==> src/rtl/aw_wdata_arb_2to1_pkg.sv <==
// Shared definitions for the two-master AXI write address/data arbiter:
// FSM encoding, owner encoding, AXI field widths and the beat-counter helper.
package aw_wdata_arb_2to1_pkg;

    localparam int ADDR_W  = 32;
    localparam int ID_W    = 4;
    localparam int BURST_W = 2;
    localparam int LEN_W   = 4;
    localparam int SIZE_W  = 3;
    localparam int LOCK_W  = 2;
    localparam int CACHE_W = 4;
    localparam int PROT_W  = 3;
    localparam int DATA_W  = 32;
    localparam int STRB_W  = 4;

    typedef enum logic [1:0] {
        IDLE = 2'd0,
        ADDR = 2'd1,
        DATA = 2'd2
    } state_e;

    typedef enum logic {
        OWNER_M1 = 1'b0,
        OWNER_M2 = 1'b1
    } owner_e;

    // Beat counter holds at its maximum instead of wrapping.
    function automatic logic [LEN_W-1:0] beat_inc(input logic [LEN_W-1:0] cnt);
        return (cnt == {LEN_W{1'b1}}) ? cnt : cnt + 1'b1;
    endfunction

endpackage

==> src/rtl/aw_wdata_arb_2to1_rr_arb_2.sv <==
// Two-request round-robin tie-break: a lone request wins outright, a tie goes
// to the master that did not own the previous burst.
module rr_arb_2
    import aw_wdata_arb_2to1_pkg::*;
(
    input  logic [1:0] req_i,
    input  owner_e     last_owner_i,
    output logic [1:0] gnt_o
);

    always_comb begin
        gnt_o = req_i;
        if (req_i == 2'b11) begin
            gnt_o = (last_owner_i == OWNER_M2) ? 2'b01 : 2'b10;
        end
    end

endmodule

==> src/rtl/aw_wdata_arb_2to1.sv <==
// Two-master to one-slave AXI write arbiter: one burst at a time, address then
// data phase, with burst-length checking. Valid, ready and payload are unbuffered.
module aw_wdata_arb_2to1
    import aw_wdata_arb_2to1_pkg::*;
(
    input  logic               aclk,
    input  logic               areset,

    input  logic [ADDR_W-1:0]  awaddr_m1,
    input  logic [ID_W-1:0]    awid_m1,
    input  logic [BURST_W-1:0] awburst_m1,
    input  logic [LEN_W-1:0]   awlen_m1,
    input  logic [SIZE_W-1:0]  awsize_m1,
    input  logic [LOCK_W-1:0]  awlock_m1,
    input  logic [CACHE_W-1:0] awcache_m1,
    input  logic [PROT_W-1:0]  awprot_m1,
    input  logic               awvalid_m1,
    output logic               awready_m1,

    input  logic [ADDR_W-1:0]  awaddr_m2,
    input  logic [ID_W-1:0]    awid_m2,
    input  logic [BURST_W-1:0] awburst_m2,
    input  logic [LEN_W-1:0]   awlen_m2,
    input  logic [SIZE_W-1:0]  awsize_m2,
    input  logic [LOCK_W-1:0]  awlock_m2,
    input  logic [CACHE_W-1:0] awcache_m2,
    input  logic [PROT_W-1:0]  awprot_m2,
    input  logic               awvalid_m2,
    output logic               awready_m2,

    output logic [ADDR_W-1:0]  awaddr_s,
    output logic [ID_W-1:0]    awid_s,
    output logic [BURST_W-1:0] awburst_s,
    output logic [LEN_W-1:0]   awlen_s,
    output logic [SIZE_W-1:0]  awsize_s,
    output logic [LOCK_W-1:0]  awlock_s,
    output logic [CACHE_W-1:0] awcache_s,
    output logic [PROT_W-1:0]  awprot_s,
    output logic               awvalid_s,
    input  logic               awready_s,

    input  logic [ID_W-1:0]    wid_m1,
    input  logic [DATA_W-1:0]  wdata_m1,
    input  logic [STRB_W-1:0]  wstrb_m1,
    input  logic               wlast_m1,
    input  logic               wvalid_m1,
    output logic               wready_m1,

    input  logic [ID_W-1:0]    wid_m2,
    input  logic [DATA_W-1:0]  wdata_m2,
    input  logic [STRB_W-1:0]  wstrb_m2,
    input  logic               wlast_m2,
    input  logic               wvalid_m2,
    output logic               wready_m2,

    output logic [ID_W-1:0]    wid_s,
    output logic [DATA_W-1:0]  wdata_s,
    output logic [STRB_W-1:0]  wstrb_s,
    output logic               wlast_s,
    output logic               wvalid_s,
    input  logic               wready_s,

    output logic [1:0]         grant,
    output logic               len_err
);

    state_e            state_q, state_d;
    logic [1:0]        grant_q, grant_d;
    owner_e            last_owner_q, last_owner_d;
    logic [LEN_W-1:0]  beat_cnt_q, beat_cnt_d;
    logic [LEN_W-1:0]  len_q, len_d;

    logic [1:0]        arb_gnt;
    logic              owner_m2;
    logic              sel_awvalid;
    logic              sel_wvalid;
    logic              aw_hs;
    logic              w_hs;
    logic [1:0]        awready_m;
    logic [1:0]        wready_m;

    rr_arb_2 u_rr_arb_2 (
        .req_i        ({awvalid_m2, awvalid_m1}),
        .last_owner_i (last_owner_q),
        .gnt_o        (arb_gnt)
    );

    // grant_q is zero when idle, so the payload muxes fall back to m1.
    assign owner_m2    = grant_q[1];
    assign sel_awvalid = owner_m2 ? awvalid_m2 : awvalid_m1;
    assign sel_wvalid  = owner_m2 ? wvalid_m2  : wvalid_m1;

    assign awaddr_s  = owner_m2 ? awaddr_m2  : awaddr_m1;
    assign awid_s    = owner_m2 ? awid_m2    : awid_m1;
    assign awburst_s = owner_m2 ? awburst_m2 : awburst_m1;
    assign awlen_s   = owner_m2 ? awlen_m2   : awlen_m1;
    assign awsize_s  = owner_m2 ? awsize_m2  : awsize_m1;
    assign awlock_s  = owner_m2 ? awlock_m2  : awlock_m1;
    assign awcache_s = owner_m2 ? awcache_m2 : awcache_m1;
    assign awprot_s  = owner_m2 ? awprot_m2  : awprot_m1;

    assign wid_s   = owner_m2 ? wid_m2   : wid_m1;
    assign wdata_s = owner_m2 ? wdata_m2 : wdata_m1;
    assign wstrb_s = owner_m2 ? wstrb_m2 : wstrb_m1;
    assign wlast_s = owner_m2 ? wlast_m2 : wlast_m1;

    assign awvalid_s = (state_q == ADDR) && sel_awvalid;
    assign wvalid_s  = (state_q == DATA) && sel_wvalid;
    assign aw_hs     = awvalid_s && awready_s;
    assign w_hs      = wvalid_s && wready_s;

    // Length check compares the pre-increment beat index against awlen.
    assign len_err = w_hs && (wlast_s ^ (beat_cnt_q == len_q));

    for (genvar gi = 0; gi < 2; gi++) begin : g_ready
        assign awready_m[gi] = (state_q == ADDR) && grant_q[gi] && awready_s;
        assign wready_m[gi]  = (state_q == DATA) && grant_q[gi] && wready_s;
    end

    assign awready_m1 = awready_m[0];
    assign awready_m2 = awready_m[1];
    assign wready_m1  = wready_m[0];
    assign wready_m2  = wready_m[1];
    assign grant      = grant_q;

    always_comb begin
        state_d      = state_q;
        grant_d      = grant_q;
        last_owner_d = last_owner_q;
        beat_cnt_d   = beat_cnt_q;
        len_d        = len_q;

        case (state_q)
            IDLE: begin
                if (arb_gnt != 2'b00) begin
                    grant_d = arb_gnt;
                    state_d = ADDR;
                end
            end
            ADDR: begin
                // A dropped awvalid here simply parks the FSM with the grant held.
                if (aw_hs) begin
                    len_d      = awlen_s;
                    beat_cnt_d = '0;
                    state_d    = DATA;
                end
            end
            DATA: begin
                if (w_hs) begin
                    beat_cnt_d = beat_inc(beat_cnt_q);
                    if (wlast_s) begin
                        state_d      = IDLE;
                        grant_d      = 2'b00;
                        last_owner_d = owner_m2 ? OWNER_M2 : OWNER_M1;
                    end
                end
            end
            default: begin
                state_d = IDLE;
                grant_d = 2'b00;
            end
        endcase
    end

    always_ff @(posedge aclk or negedge areset) begin
        if (!areset) begin
            state_q      <= IDLE;
            grant_q      <= 2'b00;
            last_owner_q <= OWNER_M2;
            beat_cnt_q   <= '0;
            len_q        <= '0;
        end else begin
            state_q      <= state_d;
            grant_q      <= grant_d;
            last_owner_q <= last_owner_d;
            beat_cnt_q   <= beat_cnt_d;
            len_q        <= len_d;
        end
    end

endmodule
==> config.mk <==
export PLATFORM = ihp-sg13g2
export DESIGN_NAME = aw_wdata_arb_2to1
export DESIGN_NICKNAME = d
export VERILOG_FILES = /design/src/rtl/aw_wdata_arb_2to1_pkg.sv /design/src/rtl/aw_wdata_arb_2to1_rr_arb_2.sv /design/src/rtl/aw_wdata_arb_2to1.sv
export SDC_FILE = /design/constraint.sdc
export NUM_CORES = 1
export LEC_CHECK = 0
export ABC_AREA = 0
export BUFFER_PORTS_ARGS = -buffer_cell sg13g2_buf_2
export CAP_MARGIN = 20
export CORE_ASPECT_RATIO = 0.7
export CORE_MARGIN = 30
export CORE_UTILIZATION = 33
export DETAILED_ROUTE_END_ITERATION = 6
export PLACE_DENSITY = 0.83
export RECOVER_POWER = 100
export SLEW_MARGIN = 20
export SYNTH_ARGS = -nofsm -noshare
export SYNTH_HDL_FRONTEND = slang
export SYNTH_SLANG_ARGS = --single-unit
==> constraint.sdc <==
create_clock -name aclk -period 1.5 [get_ports aclk]
set_clock_uncertainty 0.15 [all_clocks]
set_input_delay 0.075 -clock aclk [delete_from_list [all_inputs] [get_ports aclk]]
set_output_delay 0.075 -clock aclk [all_outputs]
set_load 0.01 [all_outputs]
==> flow_metrics.tcl, run 1 <==
set metrics [dict create \
    grt_pass1_vias 2707 \
    route.vias.total 2635 \
    final_nets 707 \
    die_h_um 142.9 \
    final_cells 508 \
    finalSetupViolCount 0 \
    grt_max_degree 9 \
    grt_pass1_wl_mm 26.74 \
    rrSetupSlack_ns 0.34 \
    yosysSeqAreaShare 0.1966 \
    routed_wl_mm 20.55 \
    netlist_instances 190 \
    setup_tns_ns 0 \
    crit_path_end "wdata_s[21]" \
    syn2layout_area_growth_pct 82.63 \
    drtAntennaViolNets 0 \
    p_leak_nw 254.8 \
    crit_type "reg -> out" \
    n_antenna_cell 0 \
    dieArea_um2 25490 \
    post-cts-setup-buffer-count 0 \
    synthesis.area_um2 3239 \
    core-area_um2 9373 \
    worstReg2RegEnd "beat_cnt_q[2]" \
    p_per_area_nw_per_um2 559.5 \
    synth.distinct_cells 24 \
    max-vdd-ir-drop_v 0.007045 \
    placed_cell_area_um2 5986 \
    path_clk_slew_ns 0.05 \
    r2r-start "state_q[1]" \
    wl_per_cell_um 40.45 \
    grt_usage 0.1041 \
    clock-root-buffer "buf_4" \
    synth-main-ff-cell "dfrbpq_1" \
    max_slew_margin 0.9111 \
    ys_warn_count 1 \
    synth_nets 388 \
    cts_tree "built" \
    cts.sinks 13 \
    required_ns 1.27 \
    min_path_type "in -> reg" \
    synth_top_cell_by_area "mux2_1" \
    yosysTopAreaCellShare 0.5658 \
    crit_fanout 8 \
    portBuffers 301 \
    drtIter0Drc 101 \
    numCtsBuffers 3 \
    antenna_found_initial 0 \
    outcome "finished clean" \
    crit_arrival_ns 1.18 \
    cp-end-kind "output pin" \
    synth-seq-cells 13 \
    viasPerCell 5.187 \
    drv_fanout 0 \
    worstMarginPinSlew_ns 0.2230 \
    finalHoldViolations 0 \
    setup.worst_path.start "grant[1]" \
    io_pins 302 \
    gp_congestion 0.6880 \
    stdcell_area_um2 5915 \
    dp_cells 500 \
    final_common_cell "buf_2" \
    maxSlewViolCount 0 \
    gr-total-overflow 0 \
    holdWs_ns 0.0008509 \
    rsz0062_at_grt "false" \
    final_cell_mix "buf_2, buf_1, mux2_1" \
    start_util 0.3455 \
    start_kind "flop" \
    synthTopCellsByArea "mux2_1, dfrbpq_1, buf_2" \
    clkLatencyLatePin_ns 0.18 \
    clockBufferDepth 2 \
    num_rows 21 \
    fin_crit_ns 1.404 \
    first_pass_iters 4 \
    fmax_ghz 0.7121 \
    place_hpwl_mm 19.36 \
    fin_crit_sh 0.9362 \
    drc_errors 0 \
    die_w_um 178.4 \
    nWellTaps 0 \
    avgSynthCellArea_um2 17.05 \
    reg2regPathDepth 5 \
    drive_gt1_frac 0.4134 \
    drv_cap 0 \
    htree_levels 1 \
]
cell usage after synthesis (2+ instances only):
cell type,instances
a22oi_1,3
nor2_1,3
mux2_1,101
nand2_1,3
nor3_1,2
nand2b_1,5
a21o_1,4
buf_8,2
nand3b_1,2
a21oi_1,2
o21ai_1,7
inv_1,5
xor2_1,4
dfrbpq_1,13
nand3_1,5
and2_1,7
and3_1,5
buf_2,11
flip-flops by register name, indices dropped and copies added, names as in the netlist:
register,cells
beat_cnt_q,4
len_q,4
grant,2
state_q,2
last_owner_q,1
critical path, cell delays in order, from the launching register on:
cell	delay, ns
dfrbpq_2	0.24
buf_1	0.19
buf_1	0.25
mux2_1	0.22
buf_1	0.10
per-stage QoR:
step                worst slack (ns)  power (mW)    util
floorplan                     0.4019       2.288       -
global placement              0.2771       3.260  0.6386
detailed placement            0.2141       3.324  0.6386
CTS                          0.01323       3.505  0.6525
global route                 0.01518       3.491  0.6310
finish                       0.09568       3.309  0.6310
layout make-up:
class | count | area (um^2)
timing repair buffer | 328 | 2791
fill | 548 | 3458
multi-input combinational | 158 | 2410
sequential | 13 | 638.7
clock inverter | 1 | 5.443
clock buffer | 3 | 43.55
inverter | 5 | 27.22
power breakdown:
group | switching, mW | internal, mW
Clock | 0.0745 | 0.0758
Combinational | 1.09 | 1.30
Sequential | 0.100 | 0.670
cell families after synthesis:
group,after synthesis,share of synthesized area
buffers and inverters,19,0.05827
xor gates and xnor gates,4,0.01793
AOI/OAI and AO/OA,16,0.05095
DFF,13,0.1966
and+or+nand+nor,37,0.1104
muxes,101,0.5658
layer usage:
metal | GRT usage | vias up | wire length [um]
Metal5 | 0 | - | 7
Metal4 | 0.001067 | 2 | 477
Metal1 | - | 1341 | -
Metal3 | 0.1798 | 87 | 10090
Metal2 | 0.2426 | 1205 | 9975
repair_timing:
item	in CTS	in global routing
gates resized for setup	0	2
hold endpoints to repair	7	0
endpoints found under the setup margin	0	40
hold buffers	5	0
how the worst min path moves through the flow:
stage,slack [ns],end,startpoint,cells past startpoint
after floorplan,0.02,beat_cnt_q[0],areset,0
after global placement,0.13,last_owner_q,last_owner_q,2
after detailed placement,0.13,last_owner_q,last_owner_q,2
after CTS,0.04,len_q[3],awlen_m2[3],3
after global routing,0.04,state_q[0],awready_s,3
final,0.0009,state_q[0],awready_s,3
Note: power is estimated with default switching activity, not from simulation.
==> run 2: changes to the inputs <==
--- a/config.mk
+++ b/config.mk
@@ -10,9 +10,10 @@
 export CAP_MARGIN = 20
 export CORE_ASPECT_RATIO = 0.7
 export CORE_MARGIN = 30
-export CORE_UTILIZATION = 33
+export CORE_UTILIZATION = 34
+export CTS_BUF_LIST = sg13g2_buf_8
 export DETAILED_ROUTE_END_ITERATION = 6
-export PLACE_DENSITY = 0.83
+export PLACE_DENSITY = 0.85
 export RECOVER_POWER = 100
 export SLEW_MARGIN = 20
 export SYNTH_ARGS = -nofsm -noshare
==> flow_metrics.tcl, run 2 (synthesized netlist as in run 1, its figures left out) <==
set metrics [dict create \
    drive_gt1_frac 0.4482 \
    stdcell_area_um2 5890 \
    htree_levels 1 \
    grt_pass1_wl_mm 26.21 \
    final_cell_mix "buf_2, mux2_1, buf_1" \
    cts_hold_buf 0 \
    p_leak_nw 252.8 \
    fill_cells 512 \
    route.vias.total 2551 \
    die_w_um 176.7 \
    n_antenna_cell 0 \
    regArea_um2 636.9 \
    portBuffers 301 \
    place_hpwl_mm 18.82 \
    worstMarginPinSlew_ns 0.2268 \
    seq_power_share 0.227 \
    min_path_type "in -> reg" \
    p_sw_mw 1.271 \
    numCtsBuffers 3 \
    num_rows 21 \
    max-vdd-ir-drop_v 0.006626 \
    required_ns 1.27 \
    largestRegisters "beat_cnt_q x4, len_q x4" \
    drtIter0Drc 108 \
    crit_arrival_ns 1.21 \
    final_nets 701 \
    fmax_ghz 0.6958 \
    clkPwrFrac 0.068 \
    wl_per_cell_um 40.06 \
    start_kind "flop" \
    syn2layout_area_growth_pct 81.85 \
    gp_congestion 0.6864 \
    cts.sinks 13 \
    crit_fanout 8 \
    drv_cap 0 \
    first_pass_iters 4 \
    nWellTaps 0 \
    dieArea_um2 25020 \
    multi_input_area_um2 2410 \
    finalSetupViolCount 0 \
    final_common_cell "buf_2" \
    grt_pass1_vias 2739 \
    reg2regPathDepth 5 \
    p_per_area_nw_per_um2 577.7 \
    start_util 0.3512 \
    rsz0062_at_grt "false" \
    drc_errors 0 \
    clkLatencyLatePin_ns 0.13 \
    drtAntennaViolNets 0 \
    clock-root-buffer "buf_8" \
    cp-end-kind "output pin" \
    core-area_um2 9221 \
    finalHoldViolations 0 \
    fin_crit_ns 1.437 \
    die_h_um 141.7 \
    viasPerCell 5.082 \
    outcome "finished clean" \
    drv_fanout 0 \
    grt_usage 0.1024 \
    internal-power_mw 2.131 \
    io_pins 302 \
    path_clk_slew_ns 0.03 \
    placed_cell_area_um2 5962 \
    hold_depth 3 \
    maxSlewViolCount 0 \
    setup_tns_ns 0 \
    cts_tree "built" \
    routed_wl_mm 20.11 \
    swShare 0.3736 \
    crit_type "reg -> out" \
    p_comb_frac 0.704 \
    clockBufferDepth 2 \
    fin_crit_sh 0.9582 \
    gr-total-overflow 0 \
    max_slew_margin 0.9095 \
    antenna_found_initial 0 \
    grt_max_degree 9 \
]
## run 2: area by class of cell
type                    count  share of cell area
clock buffers               3             0.01201
clock inverters             1           0.0009242
inverters                   5            0.004621
multi-input cells         158              0.4091
flip-flops and latches     13              0.1081
repair buffers            322              0.4652
## run 2: per-layer routing
layer,wire [um],track usage
Metal5,0,0
Metal2,10610,0.2523
Metal3,9281,0.1669
Metal4,221,0
## run 2: power by group through the flow
stage          Combinational [mW]  Clock, mW  Sequential, mW
2_1_floorplan                1.54          0           0.745
3_3_place_gp                 2.45          0           0.771
3_5_place_dp                 2.51          0           0.781
4_1_cts                      2.54      0.239           0.777
5_1_grt                      2.54      0.250           0.789
6_report                     2.40      0.232           0.774
## run 2: final timing paths
check,slack (ns),end,startpoint
worst min-delay path,0.05,state_q[0],awvalid_m2
worst min register to register,0.14,last_owner_q,last_owner_q
worst max-delay path,0.06,awaddr_s[11],grant[1]
min in group asynchronous,0.14,beat_cnt_q[3],areset
worst max register to register,0.26,beat_cnt_q[3],grant[1]
max in group asynchronous,0.84,grant[1],areset
## run 2: critical path: stages, from the launching register on
cell and delay, ns:
dfrbpq_1 0.27, buf_1 0.16, buf_2 0.18, buf_2 0.18
mux2_1 0.19, buf_1 0.10
## run 2: timing repair
item | CTS | global route
resized for setup | 5 | 3
cloned | 0 | 0
setup buffers | 0 | 0
endpoints found under the setup margin | 23 | 28
pin swaps | 0 | 0
## run 2: stage by stage
stage,util,cells,hold slack (ns),power [mW],worst slack [ns]
floorplan,-,190,0.02201,2.288,0.4019
global placement,0.6466,498,0.1326,3.223,0.2003
detailed placement,0.6466,498,0.1348,3.294,0.1256
CTS,0.6558,502,0.04330,3.552,0.007706
global route,0.6387,502,0.05101,3.577,0.01356
finish,0.6387,502,0.04725,3.402,0.06276
==> run 3: changes to the inputs <==
--- a/config.mk
+++ b/config.mk
@@ -8,12 +8,14 @@
 export ABC_AREA = 0
 export BUFFER_PORTS_ARGS = -buffer_cell sg13g2_buf_2
 export CAP_MARGIN = 20
+export CELL_PAD_IN_SITES_DETAIL_PLACEMENT = 1
+export CELL_PAD_IN_SITES_GLOBAL_PLACEMENT = 2
 export CORE_ASPECT_RATIO = 0.7
 export CORE_MARGIN = 30
-export CORE_UTILIZATION = 34
+export CORE_UTILIZATION = 16
 export CTS_BUF_LIST = sg13g2_buf_8
 export DETAILED_ROUTE_END_ITERATION = 6
-export PLACE_DENSITY = 0.85
+export PLACE_DENSITY_LB_ADDON = 0.3
 export RECOVER_POWER = 100
 export SLEW_MARGIN = 20
 export SYNTH_ARGS = -nofsm -noshare
==> flow_metrics.tcl, run 3 (synthesized netlist as in run 1, its figures left out) <==
set metrics [dict create \
    crit_family "buffers and inverters" \
    routed_wl_mm 21.57 \
    start_util 0.1631 \
    r2r-start "grant[1]" \
    drc_errors 0 \
    gp_congestion 0.6592 \
    reg2regPathDepth 4 \
    drive_gt1_frac 0.4531 \
    outcome "finished clean" \
    wl_metal4_um 79 \
    crit_arrival_ns 1.20 \
    worstMarginPinSlew_ns 0.2443 \
    grt_max_degree 9 \
    viasPerCell 5.034 \
    min_path_type "in -> reg" \
    setup_slack_ns 0.07766 \
    die_w_um 230.1 \
    core-area_um2 19860 \
    place_hpwl_mm 20.20 \
    holdWs_ns 0.04310 \
    final_nets 700 \
    nWellTaps 0 \
    slowest_delay_ns 0.26 \
    setup_tns_ns 0 \
    finalSetupViolCount 0 \
    dieArea_um2 41190 \
    rrSetupSlack_ns 0.18 \
    drv_cap 0 \
    drtAntennaViolNets 0 \
    wl_metal3_mm 9.743 \
    p_leak_nw 856.2 \
    gr-total-overflow 0 \
    drtIter0Drc 114 \
    n_antenna_cell 0 \
    grt_pass1_wl_mm 28.20 \
    crit_fanout 8 \
    min_to "state_q[0]" \
    start_kind "flop" \
    clock-root-buffer "buf_8" \
    antenna_found_initial 0 \
    route.vias.total 2522 \
    syn2layout_area_growth_pct 82.18 \
    rsz0062_at_grt "false" \
    cpMostUsedCell "buf_1" \
    first_pass_iters 4 \
    largestRegisters "beat_cnt_q x4, len_q x4" \
    cts_tree "built" \
    cts.sinks 13 \
    max-vdd-ir-drop_v 0.003513 \
    worstReg2RegEnd "len_q[3]" \
    path_clk_slew_ns 0.03 \
    drv_fanout 0 \
    hold_depth 3 \
    grt_usage 0.06700 \
    fin_crit_sh 0.9482 \
    num_rows 31 \
    wl_per_cell_um 43.05 \
    wl_metal2_mm 11.75 \
    clockBufferDepth 2 \
    path_cells "buf_8 -> buf_1 -> buf_1 -> mux2_1 -> buf_2" \
    crit_buf_inv 4 \
    final_common_cell "buf_2" \
    place_worst_setup_slack_ns 0.1106 \
    cp-end-kind "output pin" \
    fmax_ghz 0.7031 \
    grt_pass1_vias 2959 \
    crit_type "reg -> out" \
    slowest_stage "dfrbpq_1" \
    finalHoldViolations 0 \
    final_cell_mix "buf_2, mux2_1, buf_1" \
    required_ns 1.27 \
    max_slew_margin 0.9026 \
    portBuffers 301 \
    htree_levels 1 \
    io_pins 302 \
    numCtsBuffers 3 \
    hold_start "awready_s" \
    p_per_area_nw_per_um2 580.4 \
    post-route-util 0.2972 \
    maxSlewViolCount 0 \
    die_h_um 179.0 \
    fin_crit_ns 1.422 \
    clkLatencyLatePin_ns 0.13 \
]
## run 3: cell count changes in the layout (fill, tap and decap cells not counted), sizes merged
cell,change
buf,-1
## run 3: per-stage QoR
step / power (mW) / instance area, um^2 / instances
finish: 3.425 / 5900 / 501
global route: 3.642 / 5900 / 501
CTS: 3.610 / 6053 / 501
detailed placement: 3.357 / 5975 / 497
global placement: 3.340 / 5975 / 497
floorplan: 2.288 / 3239 / 190
## run 3: worst register-to-register path: stages (launching register included)
cell      delay (ns)
dfrbpq_1        0.26
buf_1           0.21
buf_1           0.25
mux2_1          0.22
mux2_1          0.12
## run 3: per-layer routing
metal	vias up	global-route usage	share of wire
Metal1	1329	-	-
Metal5	-	0	0
Metal2	1183	0.1640	0.54
Metal3	10	0.1093	0.45
Metal4	0	0.0007588	0.0037
## run 3: final cells by class
class                      instances  area (um^2)
sequential                        13        636.9
clock buffer                       3        70.76
timing repair buffer             321         2751
inverter                           5        27.22
fill                            1564        13950
clock inverter                     1        5.443
multi-input combinational        158         2410
## run 3: where the power goes
group / switching (mW) / total (mW) / internal, mW
combinational: 1.09 / 2.42 / 1.33
sequential: 0.102 / 0.772 / 0.670
clock: 0.0849 / 0.235 / 0.150
total: 1.28 / 3.42 / 2.14
## run 3: how the worst max path moves through the flow
| stage | startpoint | to | cells past startpoint |
|---|---|---|---|
| floorplan | grant[1] | beat_cnt_q[3] | 6 |
| global placement | grant[1] | awid_s[0] | 5 |
| detailed placement | grant[1] | awid_s[1] | 5 |
| CTS | grant[1] | awid_s[1] | 5 |
| global route | grant[1] | awaddr_s[18] | 5 |
| finish | grant[1] | awaddr_s[18] | 5 |
## run 3: what timing repair did
item | in CTS | in global routing
hold buffers | 0 | 0
gates resized for setup | 1 | 1
endpoints found under the setup margin | 8 | 9
pin swaps | 0 | 0
setup buffers | 0 | 0
